<file path="src/rtl/boot_mem_arbiter_pkg.sv">
// Shared encodings for the boot/scan/CPU RAM arbiter: mode values and
// requester owner ids used to route read-valid back to the right port.
package boot_mem_arbiter_pkg;

   localparam logic [1:0] MODE_RUN  = 2'd0;
   localparam logic [1:0] MODE_BOOT = 2'd1;
   localparam logic [1:0] MODE_SCAN = 2'd2;

   localparam logic [1:0] ID_CPU  = 2'd0;
   localparam logic [1:0] ID_BOOT = 2'd1;
   localparam logic [1:0] ID_SCAN = 2'd2;

endpackage

</file>
<file path="src/rtl/boot_mem_arbiter.sv">
// Single-port RAM arbiter between CPU, UART bootloader and scan dump reader.
// A registered mode FSM gives BOOT/SCAN exclusive access and halts the CPU;
// in RUN the CPU has priority, with a saturating wait counter that forces a
// scan grant after MAX_WAIT consecutive CPU wins.
module boot_mem_arbiter
   import boot_mem_arbiter_pkg::*;
#(
   parameter int ADDR_W   = 8,
   parameter int DATA_W   = 8,
   parameter int MAX_WAIT = 15
) (
   input  logic              clk,
   input  logic              rst,
   input  logic              ce,
   input  logic              boot_start,
   input  logic              boot_done,
   input  logic              scan_mode,
   output logic              cpu_halt,
   input  logic              cpu_req,
   input  logic              cpu_we,
   input  logic [ADDR_W-1:0] cpu_addr,
   input  logic [DATA_W-1:0] cpu_wdata,
   output logic              cpu_gnt,
   output logic              cpu_rvalid,
   input  logic              boot_req,
   input  logic              boot_we,
   input  logic [ADDR_W-1:0] boot_addr,
   input  logic [DATA_W-1:0] boot_wdata,
   output logic              boot_gnt,
   output logic              boot_rvalid,
   input  logic              scan_req,
   input  logic              scan_we,
   input  logic [ADDR_W-1:0] scan_addr,
   input  logic [DATA_W-1:0] scan_wdata,
   output logic              scan_gnt,
   output logic              scan_rvalid,
   output logic [DATA_W-1:0] rdata,
   output logic              mem_en,
   output logic              mem_we,
   output logic [ADDR_W-1:0] mem_addr,
   output logic [DATA_W-1:0] mem_wdata,
   input  logic [DATA_W-1:0] mem_rdata
);

   localparam logic [7:0] MAX_WAIT_C = 8'(MAX_WAIT);

   logic [1:0] mode;
   logic [1:0] mode_nxt;
   logic [7:0] wait_cnt;
   logic [7:0] wait_cnt_nxt;

   // read-return pipe: valid and owner of the access issued last cycle
   logic       vld_p1;
   logic [1:0] id_p1;
   logic       rd_issue;
   logic [1:0] rd_id;

   // grant decision from registered mode/counter and the live requests
   always_comb begin
      cpu_gnt  = 1'b0;
      boot_gnt = 1'b0;
      scan_gnt = 1'b0;
      if (!rst && ce) begin
         case (mode)
            MODE_BOOT: boot_gnt = boot_req;
            MODE_SCAN: scan_gnt = scan_req;
            default: begin
               if (scan_req && (!cpu_req || wait_cnt == MAX_WAIT_C))
                  scan_gnt = 1'b1;
               else
                  cpu_gnt = cpu_req;
            end
         endcase
      end
   end

   // RAM port driven straight from the single winner
   always_comb begin
      mem_we    = 1'b0;
      mem_addr  = '0;
      mem_wdata = '0;
      rd_id     = ID_CPU;
      if (cpu_gnt) begin
         mem_we    = cpu_we;
         mem_addr  = cpu_addr;
         mem_wdata = cpu_wdata;
         rd_id     = ID_CPU;
      end else if (boot_gnt) begin
         mem_we    = boot_we;
         mem_addr  = boot_addr;
         mem_wdata = boot_wdata;
         rd_id     = ID_BOOT;
      end else if (scan_gnt) begin
         mem_we    = scan_we;
         mem_addr  = scan_addr;
         mem_wdata = scan_wdata;
         rd_id     = ID_SCAN;
      end
   end

   assign mem_en   = cpu_gnt | boot_gnt | scan_gnt;
   assign rd_issue = mem_en & ~mem_we;
   assign rdata    = mem_rdata;
   assign cpu_halt = (mode != MODE_RUN);

   // next mode; boot_start outranks scan_mode when leaving RUN
   always_comb begin
      mode_nxt = mode;
      case (mode)
         MODE_RUN: begin
            if (boot_start)
               mode_nxt = MODE_BOOT;
            else if (scan_mode)
               mode_nxt = MODE_SCAN;
         end
         MODE_BOOT: if (boot_done)  mode_nxt = MODE_RUN;
         MODE_SCAN: if (!scan_mode) mode_nxt = MODE_RUN;
         default:   mode_nxt = MODE_RUN;
      endcase
   end

   // starvation counter: counts CPU wins while scan waits, only inside RUN
   always_comb begin
      wait_cnt_nxt = wait_cnt;
      if (mode != MODE_RUN || mode_nxt != MODE_RUN)
         wait_cnt_nxt = '0;
      else if (scan_gnt || !scan_req)
         wait_cnt_nxt = '0;
      else if (cpu_gnt && wait_cnt != MAX_WAIT_C)
         wait_cnt_nxt = wait_cnt + 8'd1;
   end

   // mode and counter state, frozen while ce is low
   always_ff @(posedge clk or posedge rst) begin
      if (rst) begin
         mode     <= MODE_RUN;
         wait_cnt <= '0;
      end else if (ce) begin
         mode     <= mode_nxt;
         wait_cnt <= wait_cnt_nxt;
      end
   end

   // ---- stage p0 -> p1: read issued, data returns next cycle ----
   // valid flag of the outstanding read; not gated by ce so it always drains
   always_ff @(posedge clk or posedge rst) begin
      if (rst)
         vld_p1 <= 1'b0;
      else
         vld_p1 <= rd_issue;
   end

   // owner of the outstanding read, only meaningful when vld_p1 is set
   always_ff @(posedge clk) begin
      id_p1 <= rd_id;
   end

   assign cpu_rvalid  = vld_p1 && (id_p1 == ID_CPU);
   assign boot_rvalid = vld_p1 && (id_p1 == ID_BOOT);
   assign scan_rvalid = vld_p1 && (id_p1 == ID_SCAN);

endmodule
</file>
<file path="config.mk">
export PLATFORM = asap7
export DESIGN_NAME = boot_mem_arbiter
export DESIGN_NICKNAME = d
export VERILOG_FILES = /design/src/rtl/boot_mem_arbiter_pkg.sv /design/src/rtl/boot_mem_arbiter.sv
export SDC_FILE = /design/constraint.sdc
export NUM_CORES = 1
export LEC_CHECK = 0
export BUFFER_PORTS_ARGS = -buffer_cell BUFx2_ASAP7_75t_R
export CAP_MARGIN = 20
export CORE_ASPECT_RATIO = 1.4
export CORE_MARGIN = 1
export CORE_UTILIZATION = 43
export CORNER = BC
export CTS_CLUSTER_DIAMETER = 5
export DETAILED_ROUTE_END_ITERATION = 7
export GPL_ROUTABILITY_DRIVEN = 0
export HOLD_SLACK_MARGIN = 6.0
export PLACE_DENSITY = 0.83
export SYNTH_ARGS = -nofsm -noshare
export SYNTH_HDL_FRONTEND = slang
export SYNTH_SLANG_ARGS = --single-unit
</file>
<file path="constraint.sdc">
# times in ps, capacitances in fF
create_clock -name clk -period 350 [get_ports clk]
set_input_delay 105 -clock clk [delete_from_list [all_inputs] [get_ports clk]]
set_output_delay 105 -clock clk [all_outputs]
set_load 2 [all_outputs]
</file>
# --- Word-level counts from Yosys, hierarchy flattened ---
# Index checks and enable logic that the tools add are counted.
totals:
  regBits: 13
  inputBits: 68
  word_cells: 63
  mem_bits_ro: 0
  ramBits: 0
  latch_bits: 0
  n_memories: 0
  output_inout_bits: 33
classes:
  reduce_logical: 20
  n_mul: 0
  n_eq_ne: 6
  bitwise: 4
  n_shift: 0
  div: 0
  order_cmp: 0
  addsub: 1
  mux: 27
op_table:
  columns: ["op", "n"]
  rows:
  - ["8-bit 2-to-1 mux", 9]
  - ["1-bit 2-to-1 mux", 11]
  - ["2-bit 2-to-1 mux", 5]
  - ["8-bit by 1-bit adder with 8-bit output, second input constant", 1]
  - ["8-bit by 4-bit equality test with 1-bit output, second input constant", 1]
  - ["8-bit by 4-bit inequality test with 1-bit output, second input constant", 1]
  - ["1-bit logical AND", 6]
  - ["2-bit case mux with 3 select lines", 1]
  - ["2-bit by 1-bit equality test with 1-bit output, second input constant", 2]
  - ["2-bit equality test, second input constant", 2]
  - ["2-bit logical NOT", 2]
  - ["2-bit nonzero test", 2]
  - ["2-bit OR reduction", 2]
  - ["1-bit logical NOT", 3]
  - ["1-bit logical OR", 3]
  - ["3-bit nonzero test", 1]
  - ["1-bit OR", 2]
  - ["1-bit case mux with 2 select lines", 1]
  - ["2-bit AND reduction", 1]
  - ["1-bit AND", 1]
  - ["1-bit inverter", 1]

# --- Depth between registers and ports, before layout ---
# Gate-level depths: netlist of run 1.
depth:
  depth_word: 11
  ltp_mapped: 9
  mapped_depth_nobuf: 5

# --- Worst setup path before layout of run 1 ---
# OpenSTA, ideal clock, no wires.
synth_timing:
  path_kind: "input to output"
  from: "input port rst"
  to: "output port mem_addr[0]"
  path_stages: 6
  path_buffers: 2
  path_slack_ps: 2.9
  t_required_ps: 245.0
  arrival_time_ps: 242.1
  path_cell_list: "INVx1 AND4x1 OA21x2 BUFx6f BUFx6f AO222x2"
synth_via:
  elab_cells_between_ends: 8
  cone_classes: "6 x mux; 2 x reduce/logical"
synth_lines:
  columns: ["element", "line", "source"]
  rows:
  - ["from (decl)", "boot_mem_arbiter.sv:13", "input logic rst,"]
  - ["1-bit logical NOT (no line)", null, null]
  - ["1-bit logical AND", "boot_mem_arbiter.sv:63", "if (!rst && ce) begin"]
  - ["1-bit 2-to-1 mux", "boot_mem_arbiter.sv:63", null]
  - ["via cpu_gnt", "boot_mem_arbiter.sv:23", "output logic cpu_gnt,"]
  - ["8-bit 2-to-1 mux", "boot_mem_arbiter.sv:83", "if (cpu_gnt) begin"]
  - ["to (decl)", "boot_mem_arbiter.sv:40", "output logic [ADDR_W-1:0] mem_addr,"]
# The timed path passes the listed nets, and every way through them passes these cells.

# --- Worst setup path in the final report of run 1 ---
layout_timing:
  from: "register wait_cnt[3]"
  to: "output port mem_we"
layout_via:
  elab_chain_len: 9
  elab_cells_between_ends: 12
  cone_classes: "1 x eq/ne; 9 x mux; 2 x reduce/logical"
layout_lines:
  columns: ["element", "line", "source"]
  rows:
  - ["from (decl)", "boot_mem_arbiter.sv:49", "logic [7:0] wait_cnt;"]
  - ["from (signal assigned)", "boot_mem_arbiter.sv:140", "wait_cnt <= wait_cnt_nxt;"]
  - ["8-bit by 4-bit equality test with 1-bit output *", "boot_mem_arbiter.sv:68", "if (scan_req && (!cpu_req || wait_cnt == MAX_WAIT_C))"]
  - ["1-bit logical OR *", "boot_mem_arbiter.sv:68", null]
  - ["1-bit logical AND *", "boot_mem_arbiter.sv:68", null]
  - ["1-bit 2-to-1 mux", "boot_mem_arbiter.sv:68", null]
  - ["1-bit case mux with 2 select lines", "boot_mem_arbiter.sv:64", "case (mode)"]
  - ["1-bit 2-to-1 mux", "boot_mem_arbiter.sv:63", null]
  - ["1-bit 2-to-1 mux", "boot_mem_arbiter.sv:93", "end else if (scan_gnt) begin"]
  - ["1-bit 2-to-1 mux", "boot_mem_arbiter.sv:88", "end else if (boot_gnt) begin"]
  - ["1-bit 2-to-1 mux *", "boot_mem_arbiter.sv:83", null]
  - ["to (decl)", "boot_mem_arbiter.sv:39", "output logic mem_we,"]
# Every way passes the cells marked *; elsewhere a longest branch is shown, timed or not.

==> results of run 1 <==
routing by layer:
layer  share of wire, %  track usage, %  routed length [µm]
M3                   46            17.2                 235
M2                   31            17.5                 160
M7                    0               0                   0
M6                    0           0.202                   0
M5                  3.9            2.46                  20
M4                   19            3.41                 100
worst register-to-register path: stages, from the launching register on:
cell	delay [ps]
DFFASRHQNx1	45
OR4x2	35
OR5x1	44
OA21x2	30
AO222x2	37
BUFx3	15
NOR2x2	6
layout make-up:
type | instances | area, µm²
clock buffer | 4 | 0.292
tie | 11 | 0.481
timing repair buffer | 101 | 7.73
multi-input combinational | 83 | 10.3
sequential | 13 | 4.75
fill | 211 | 13.2
inverter | 16 | 0.714
tap | 54 | 1.57
power groups by stage:
stage          Clock [µW]  Combinational (µW)  Sequential, µW
6_report             33.7                69.9            44.2
5_1_grt              36.1                72.5            44.3
4_1_cts              34.2                69.8            44.2
3_5_place_dp            0                69.2            45.3
3_3_place_gp            0                68.7            45.3
2_1_floorplan           0                45.6            43.6
state kept, by name (all words and copies together), names as in the netlist:
register / flops
wait_cnt: 8
mode: 2
id_p1: 2
vld_p1: 1
cells in the final DEF, fill, tap and decap left out, types with 4 or more instances in the layout:
cell type    instances
NAND2x1              6
AO21x1               5
DFFASRHQNx1         11
OR4x1                4
AO222x2             17
INVx1               15
OA33x2               6
AND4x1               4
OR2x2                4
OA21x2               4
BUFx2               88
OAI21x1              9
TIEHIx1             11
BUFx3               15
logic make-up after synthesis:
kind of cell,count (synthesis)
DFF,13
other,1
AOI/OAI and AO/OA,43
buffers and inverters,36
and+or+nand+nor,38
xor gates and xnor gates,1
timing repair:
item	CTS	global route
pin swaps	1	0
setup buffers	1	2
hold endpoints to repair	0	0
cloned	1	0
endpoints found under the setup margin	17	1
metrics by stage:
stage | total power (µW) | cell area, µm² | util, % | hold slack, ps
CTS | 148 | 25.6 | 65.8 | 38.0
detailed placement | 115 | 25.2 | 64.5 | 38.0
floorplan | 89.3 | 17.9 | - | 36.8
global placement | 114 | 25.2 | 64.5 | 37.7
global route | 153 | 25.8 | 66.2 | 38.9
finish | 148 | 25.8 | 66.2 | 37.7
worst min path at each step:
stage          slack, ps                     from  cells after the start                       to
3_3_place_gp          38  wait_cnt[7]$_DFFE_PP0P_                      1  wait_cnt[7]$_DFFE_PP0P_
5_1_grt               39  wait_cnt[7]$_DFFE_PP0P_                      1  wait_cnt[7]$_DFFE_PP0P_
4_1_cts               38  wait_cnt[7]$_DFFE_PP0P_                      1  wait_cnt[7]$_DFFE_PP0P_
3_5_place_dp          38  wait_cnt[7]$_DFFE_PP0P_                      1  wait_cnt[7]$_DFFE_PP0P_
6_report              38  wait_cnt[7]$_DFFE_PP0P_                      1  wait_cnt[7]$_DFFE_PP0P_
2_1_floorplan         37  wait_cnt[7]$_DFFE_PP0P_                      1  wait_cnt[7]$_DFFE_PP0P_
==> out/results.ini, run 1 <==
[layout]
final_cells = 282
drive_gt1_share_pct = 64.9
nets = 297
syn_to_final_growth_pct = 47.7
num_antenna_cells = 0

[logic_synthesis]
ys_warn_count = 1
synth_seq_cells = 13
syn_area_um2 = 17.5
ys_async_sr_fraction_pct = 84.6
syn_inst = 132
synth_cell_types = 31
synth_comb_area_leader = compound AO/OA/AOI/OAI gates
synthTopCellsByArea = DFFASRHQNx1, AO222x2, OAI21x1
synth_common_cells = AO222x2, INVx1, BUFx2
synth-simple-area-share_pct = 22.1
synth_top_cell_area_share_pct = 23.9
synth_compound_area_share_pct = 35.1
synth_sequential_area_ratio_pct = 27.2
yosys_most_used_dff = DFFASRHQNx1
synth_area_leader_cell = DFFASRHQNx1
syn_area_per_cell_um2 = 0.132
synth_xor_xnor_area_share_pct = 0.918
yosysMostFrequentCell = AO222x2
synthAdderAreaFrac_pct = 0

[clock_network]
ctsHoldBuffers = 0
cts_buffer_depth = 2
numCtsBuffers = 3
clk_pin_slew_ps = 18
h-tree-depth = 1
root_buffer = BUFx2
cts_resized = 0
clk_latency_ps = 31
cts_tree = built
cts_sinks = 13

[floorplanning]
die_area_um2 = 70.5
dieWidth_um = 7.39
placementRows = 27
core-area_um2 = 39.0
pin_count = 101
start_util_pct = 44.8
die_y_um = 9.54

[sta]
setup_violations = 0
fin_crit_ps = 344
setup_tns_ps = 0
rsz0062_at_grt = no
max_slew_margin_pct = 83.0
finClkSkew_ps = 1.73
timing.final.crit_share_pct = 98.3
drv_slew = 0
hold_viol = 0
worstMarginPinSlew_ps = 54.5
fin_ws_ps = 5.96
fmax_mhz = 2910

[pwr]
p_sw_uw = 53.6
power_frac_clock_pct = 22.8
power.leakage_uw = 0.0159
irDropWorstVdd_mv = 2.33
powerDensity_nw_per_um2 = 5730
p_comb_share_pct = 47.3
p_int_uw = 94.1
switching_share_pct = 36.3
p_seq_share_pct = 29.9

[route]
wl_um = 516
first_pass_iters = 2
drt.antenna.violating_nets = 0
via_per_inst = 6.48
remaining_drc_errors = 0
vias = 1826
drtIter0Drc = 41
detail_route.wl_per_cell_um = 1.83

[global_route]
grt_usage_pct = 8.38
grt_remaining_overflow = 0
grt_pass1_wl_um = 757
grt_max_degree = 20
grt_pass1_vias = 1673

[critical_path]
cpLargestDelayFamily = simple AND/OR/NAND/NOR gates
crit_arrival_ps = 239
regToRegEndpoint = vld_p1$_DFF_PP0_
cp_num_cells = 5
start_kind = register
cp_data_required_time_ps = 245
cp_max_fo = 10
worstReg2RegStart = wait_cnt[3]$_DFFE_PP0P_
rrSetupSlack_ps = 125
endpoint = mem_we
startpoint = wait_cnt[3]$_DFFE_PP0P_
reg2reg_depth = 6
cp-end-kind = primary output
critPathMaxStageDelay_ps = 45
worstPathCellList = OR4x2 -> OR5x1 -> OA21x2 -> AO222x2 -> BUFx2
path_class = reg -> out
crit_slowest_cell = DFFASRHQNx1
worst-path-buf-inv = 1

[placement]
port_buffers = 84
dpl.cell_count = 274
post-dp-hpwl_um = 419
pre_cts_ws_ps = 8.40

[outcome]
status = completed

[job]
maxCapViolCount = 0

[worst_hold_path]
holdCritPathClass = reg -> reg

(Power assumes the default switching activity.)
==> run 2, diff against run 1 <==
Settings changed: CTS_BUF_LIST set to BUFx16f_ASAP7_75t_R.
Clock period 350 ps to 323 ps, I/O delays scaled along.
==> out/results.ini, run 2 (synthesis gave the netlist of run 1 again) <==
[outcome]
status = finished with violations
failed_checks = negative setup slack

[clock_network]
cts_tree = built
root_buffer = BUFx16f
numCtsBuffers = 3
clk_latency_ps = 27
cts_buffer_depth = 2
cts_sinks = 13
h-tree-depth = 1
clk_pin_slew_ps = 7

[sta]
fin_ws_ps = -7.68
rsz0062_at_grt = yes
max_slew_margin_pct = 82.8
fin_crit_ps = 331
holdWs_ps = 38.4
fmax_mhz = 3020
worstMarginPinSlew_ps = 55.0
finClkSkew_ps = 0.901
drv_slew = 0
timing.final.crit_share_pct = 102
setup_violations = 18
hold_viol = 0

[floorplanning]
start_util_pct = 44.8
pin_count = 101
core-area_um2 = 39.0
die_y_um = 9.54
die_area_um2 = 70.5
dieWidth_um = 7.39
placementRows = 27

[placement]
dpl.cell_count = 278
post-dp-hpwl_um = 411
placed_area_um2 = 25.5
pre_cts_ws_ps = 2.00
port_buffers = 84

[route]
wl_um = 552
drtIter0Drc = 53
drt.antenna.violating_nets = 0
via_per_inst = 6.26
vias = 1835
remaining_drc_errors = 0
first_pass_iters = 4
detail_route.wl_per_cell_um = 1.88

[pwr]
switching_share_pct = 27.4
power.leakage_uw = 0.0189
power_frac_clock_pct = 45.9
p_sw_uw = 67.3
power_uw = 245
irDropWorstVdd_mv = 5.54
p_seq_share_pct = 19.2
p_comb_share_pct = 34.9
p_int_uw = 178
powerDensity_nw_per_um2 = 8760

[global_route]
grt_usage_pct = 9.13
grt_max_degree = 20
grt_pass1_vias = 1753
grt_remaining_overflow = 0
grt_pass1_wl_um = 802

[layout]
drive_gt1_share_pct = 66.5
seq_area_um2 = 4.75
multi_input_area_um2 = 10.2
nets = 308
mostFrequentLayoutCells = BUFx2, BUFx3, AO222x2
num_antenna_cells = 0
largest_reg_flops = 8
largest-register = wait_cnt
final_cells = 293
reg.largest.list = wait_cnt: 8 flops, id_p1: 2 flops, mode: 2 flops
syn_to_final_growth_pct = 60.5
fillCellCount = 179
final_area_um2 = 28.0
final_common_cell = BUFx2

[critical_path]
crit_arrival_ps = 234
start_kind = register
path_class = reg -> out
cp-end-kind = primary output
cp_max_fo = 5
cp_data_required_time_ps = 226

[job]
maxCapViolCount = 0

[worst_hold_path]
holdCritPathClass = reg -> reg

run 2: timing repair:
item,in CTS,in global routing
cloned,2,0
endpoints found under the setup margin,18,19
setup buffers,7,2
hold buffers,0,0
pin swaps,3,0
resized for setup,26,4
run 2: worst max-delay path: stages, from the launching register on:
cell	delay (ps)
DFFASRHQNx1	41
OR4x2	35
OR5x1	31
BUFx3	17
AOI211x1	14
BUFx3	19
BUFx6f	13
AO222x2	21
BUFx3	14
run 2: path summary, 6_finish.rpt:
path | cells past startpoint | slack (ps) | start | to
setup / recovery | 8 | -8 | wait_cnt[3]$_DFFE_PP0P_ | mem_we
hold reg to reg | 1 | 38 | wait_cnt[7]$_DFFE_PP0P_ | wait_cnt[7]$_DFFE_PP0P_
min in group asynchronous | 4 | 99 | rst | wait_cnt[2]$_DFFE_PP0P_
max in group asynchronous | 4 | 211 | rst | wait_cnt[1]$_DFFE_PP0P_
hold / removal | 1 | 38 | wait_cnt[7]$_DFFE_PP0P_ | wait_cnt[7]$_DFFE_PP0P_
setup reg to reg | 11 | 63 | wait_cnt[2]$_DFFE_PP0P_ | wait_cnt[4]$_DFFE_PP0P_
run 2: per-layer routing:
layer | part of all wire (%) | GRT usage (%) | wire (µm) | vias up
M6 | 0.18 | 0.404 | 1 | 0
M7 | 0 | 0 | 0 | -
M1 | - | - | - | 711
M4 | 18 | 3.10 | 97 | 25
M5 | 2.9 | 2.34 | 16 | 8
M3 | 49 | 20.0 | 270 | 152
M2 | 30 | 18.2 | 166 | 939
run 2: metrics by stage:
step	TNS (ps)	utilization, %
floorplan	0	-
global placement	0	65.5
detailed placement	0	65.5
CTS	-111	71.2
global route	-207	71.9
finish	-105	71.9
run 2: layout make-up:
cell class | instances | share of cell area [%]
well taps | 54 | 5.62
multi-input cells | 82 | 36.2
clock buffers | 3 | 3.43
flip-flops and latches | 13 | 17.0
repair buffers | 113 | 33.3
clock inverters | 1 | 0.156
inverters | 16 | 2.60
tie cells | 11 | 1.72
run 2: power by group through the flow:
stage | Sequential [µW] | Clock, µW | Combinational [µW]
CTS | 47.3 | 113 | 84.1
global route | 47.4 | 115 | 88.6
detailed placement | 47.8 | 0 | 77.8
floorplan | 47.3 | 0 | 49.5
global placement | 47.7 | 0 | 77.5
finish | 47.2 | 113 | 85.7
==> run 3, diff against run 2 <==
Settings changed: CAP_MARGIN 20 to 15, PLACE_DENSITY 0.83 to 0.86.
==> out/results.ini, run 3 (synthesis gave the netlist of run 1 again) <==
[outcome]
status = finished with violations
failed_checks = negative setup slack

[route]
drt.antenna.violating_nets = 0
drtIter0Drc = 30
detail_route.wl_per_cell_um = 1.91
first_pass_iters = 4
dr_wl_m3_um = 263
remaining_drc_errors = 0
wl_m4_um = 102
wl_um = 565
vias = 1912
via_per_inst = 6.46
wl_m2_um = 180

[layout]
reg.largest.list = wait_cnt: 8 flops, id_p1: 2 flops, mode: 2 flops
drive_gt1_share_pct = 66.9
syn_to_final_growth_pct = 61.8
multi_input_area_um2 = 10.3
num_antenna_cells = 0
largest_reg_flops = 8
largest-register = wait_cnt
mostFrequentLayoutCells = BUFx2, BUFx3, AO222x2
fillCellCount = 178
nets = 311
final_area_um2 = 28.3
final_common_cell = BUFx2
seq_area_um2 = 4.75

[worst_hold_path]
holdCritPathClass = reg -> reg
hold_path_depth = 1

[critical_path]
cp_max_fo = 5
crit_arrival_ps = 236
reg2reg_depth = 11
start_kind = register
path_class = reg -> out
cp_data_required_time_ps = 226
cp-end-kind = primary output

[floorplanning]
start_util_pct = 44.8
core-area_um2 = 39.0
dieWidth_um = 7.39
pin_count = 101
die_area_um2 = 70.5
placementRows = 27
die_y_um = 9.54

[pwr]
irDropWorstVdd_mv = 4.90
power.leakage_uw = 0.0194
powerDensity_nw_per_um2 = 8680

[sta]
rsz0062_at_grt = yes
max_slew_margin_pct = 82.2
fmax_mhz = 3010
timing.final.crit_share_pct = 103
drv_slew = 0
fin_ws_ps = -9.58
worstMarginPinSlew_ps = 56.8
setup_violations = 17
finClkSkew_ps = 1.29
fin_crit_ps = 333
hold_viol = 0

[clock_network]
cts_sinks = 13
numCtsBuffers = 3
root_buffer = BUFx16f
ctsHoldBuffers = 0
clk_latency_ps = 28
h-tree-depth = 1
cts_buffer_depth = 2
cts_tree = built
clk_pin_slew_ps = 7

[global_route]
grt_max_degree = 20
grt_pass1_wl_um = 812
grt_pass1_vias = 1727
grt_usage_pct = 9.22
grt_remaining_overflow = 0

[placement]
post-dp-hpwl_um = 399
pre_cts_ws_ps = 2.42
port_buffers = 84
placed_area_um2 = 25.6

[job]
maxCapViolCount = 0

## run 3: changes by cell type in the layout (fill, tap and decap cells not counted)
cell | previous run | this run
BUFx3 | 40 | 43
BUFx6f | 7 | 6
OA21x2 | 3 | 4
## run 3: final timing paths
| path | start | to | slack (ps) |
|---|---|---|---|
| setup / recovery | wait_cnt[2]$_DFFE_PP0P_ | mem_addr[1] | -10 |
| min in group asynchronous | rst | vld_p1$_DFF_PP0_ | 99 |
| setup reg to reg | wait_cnt[2]$_DFFE_PP0P_ | wait_cnt[7]$_DFFE_PP0P_ | 60 |
| hold reg to reg | wait_cnt[7]$_DFFE_PP0P_ | wait_cnt[7]$_DFFE_PP0P_ | 39 |
| max in group asynchronous | rst | wait_cnt[5]$_DFFE_PP0P_ | 212 |
| hold / removal | wait_cnt[7]$_DFFE_PP0P_ | wait_cnt[7]$_DFFE_PP0P_ | 39 |
## run 3: metrics by stage
step	TNS [ps]	std cells	hold WS (ps)	utilization [%]	total power [µW]
global route	-147	296	40.4	72.5	251
detailed placement	0	279	38.3	65.7	126
floorplan	0	142	36.8	-	96.7
global placement	0	279	37.7	65.7	125
CTS	-42.4	294	38.8	71.3	243
finish	-91.7	296	38.6	72.5	245
## run 3: layout make-up
class                      count  share of cell area [%]
clock buffer                   3                    3.41
clock inverter                 1                   0.155
inverter                      16                    2.58
multi-input combinational     83                    36.3
sequential                    13                    16.8
tap                           54                    5.57
tie                           11                    1.70
timing repair buffer         115                    33.4
## run 3: worst max-delay path, stage by stage (launching register included)
cell	delay, ps
DFFASRHQNx1	43
OR4x2	34
OR5x1	30
BUFx3	16
AOI211x1	17
BUFx3	19
BUFx6f	13
AO222x2	20
BUFx3	14
## run 3: report_power, final
part	internal (µW)	switching (µW)
logic	47.8	37.2
registers	44.4	2.74
clock network	85.2	28.0
## run 3: what timing repair did
item | CTS | global route
resized for setup | 14 | 13
pin swaps | 4 | 0
gates cloned | 2 | 0
setup endpoints to repair | 18 | 19
setup buffers | 9 | 2
## run 3: per-layer routing
layer	GRT usage, %	vias to the layer above	share of wire, %
M1	-	719	-
M2	20.0	1001	32
M3	17.9	157	47
M4	4.22	29	18
M5	2.69	6	3.0
M6	0.303	0	0
M7	0	-	0
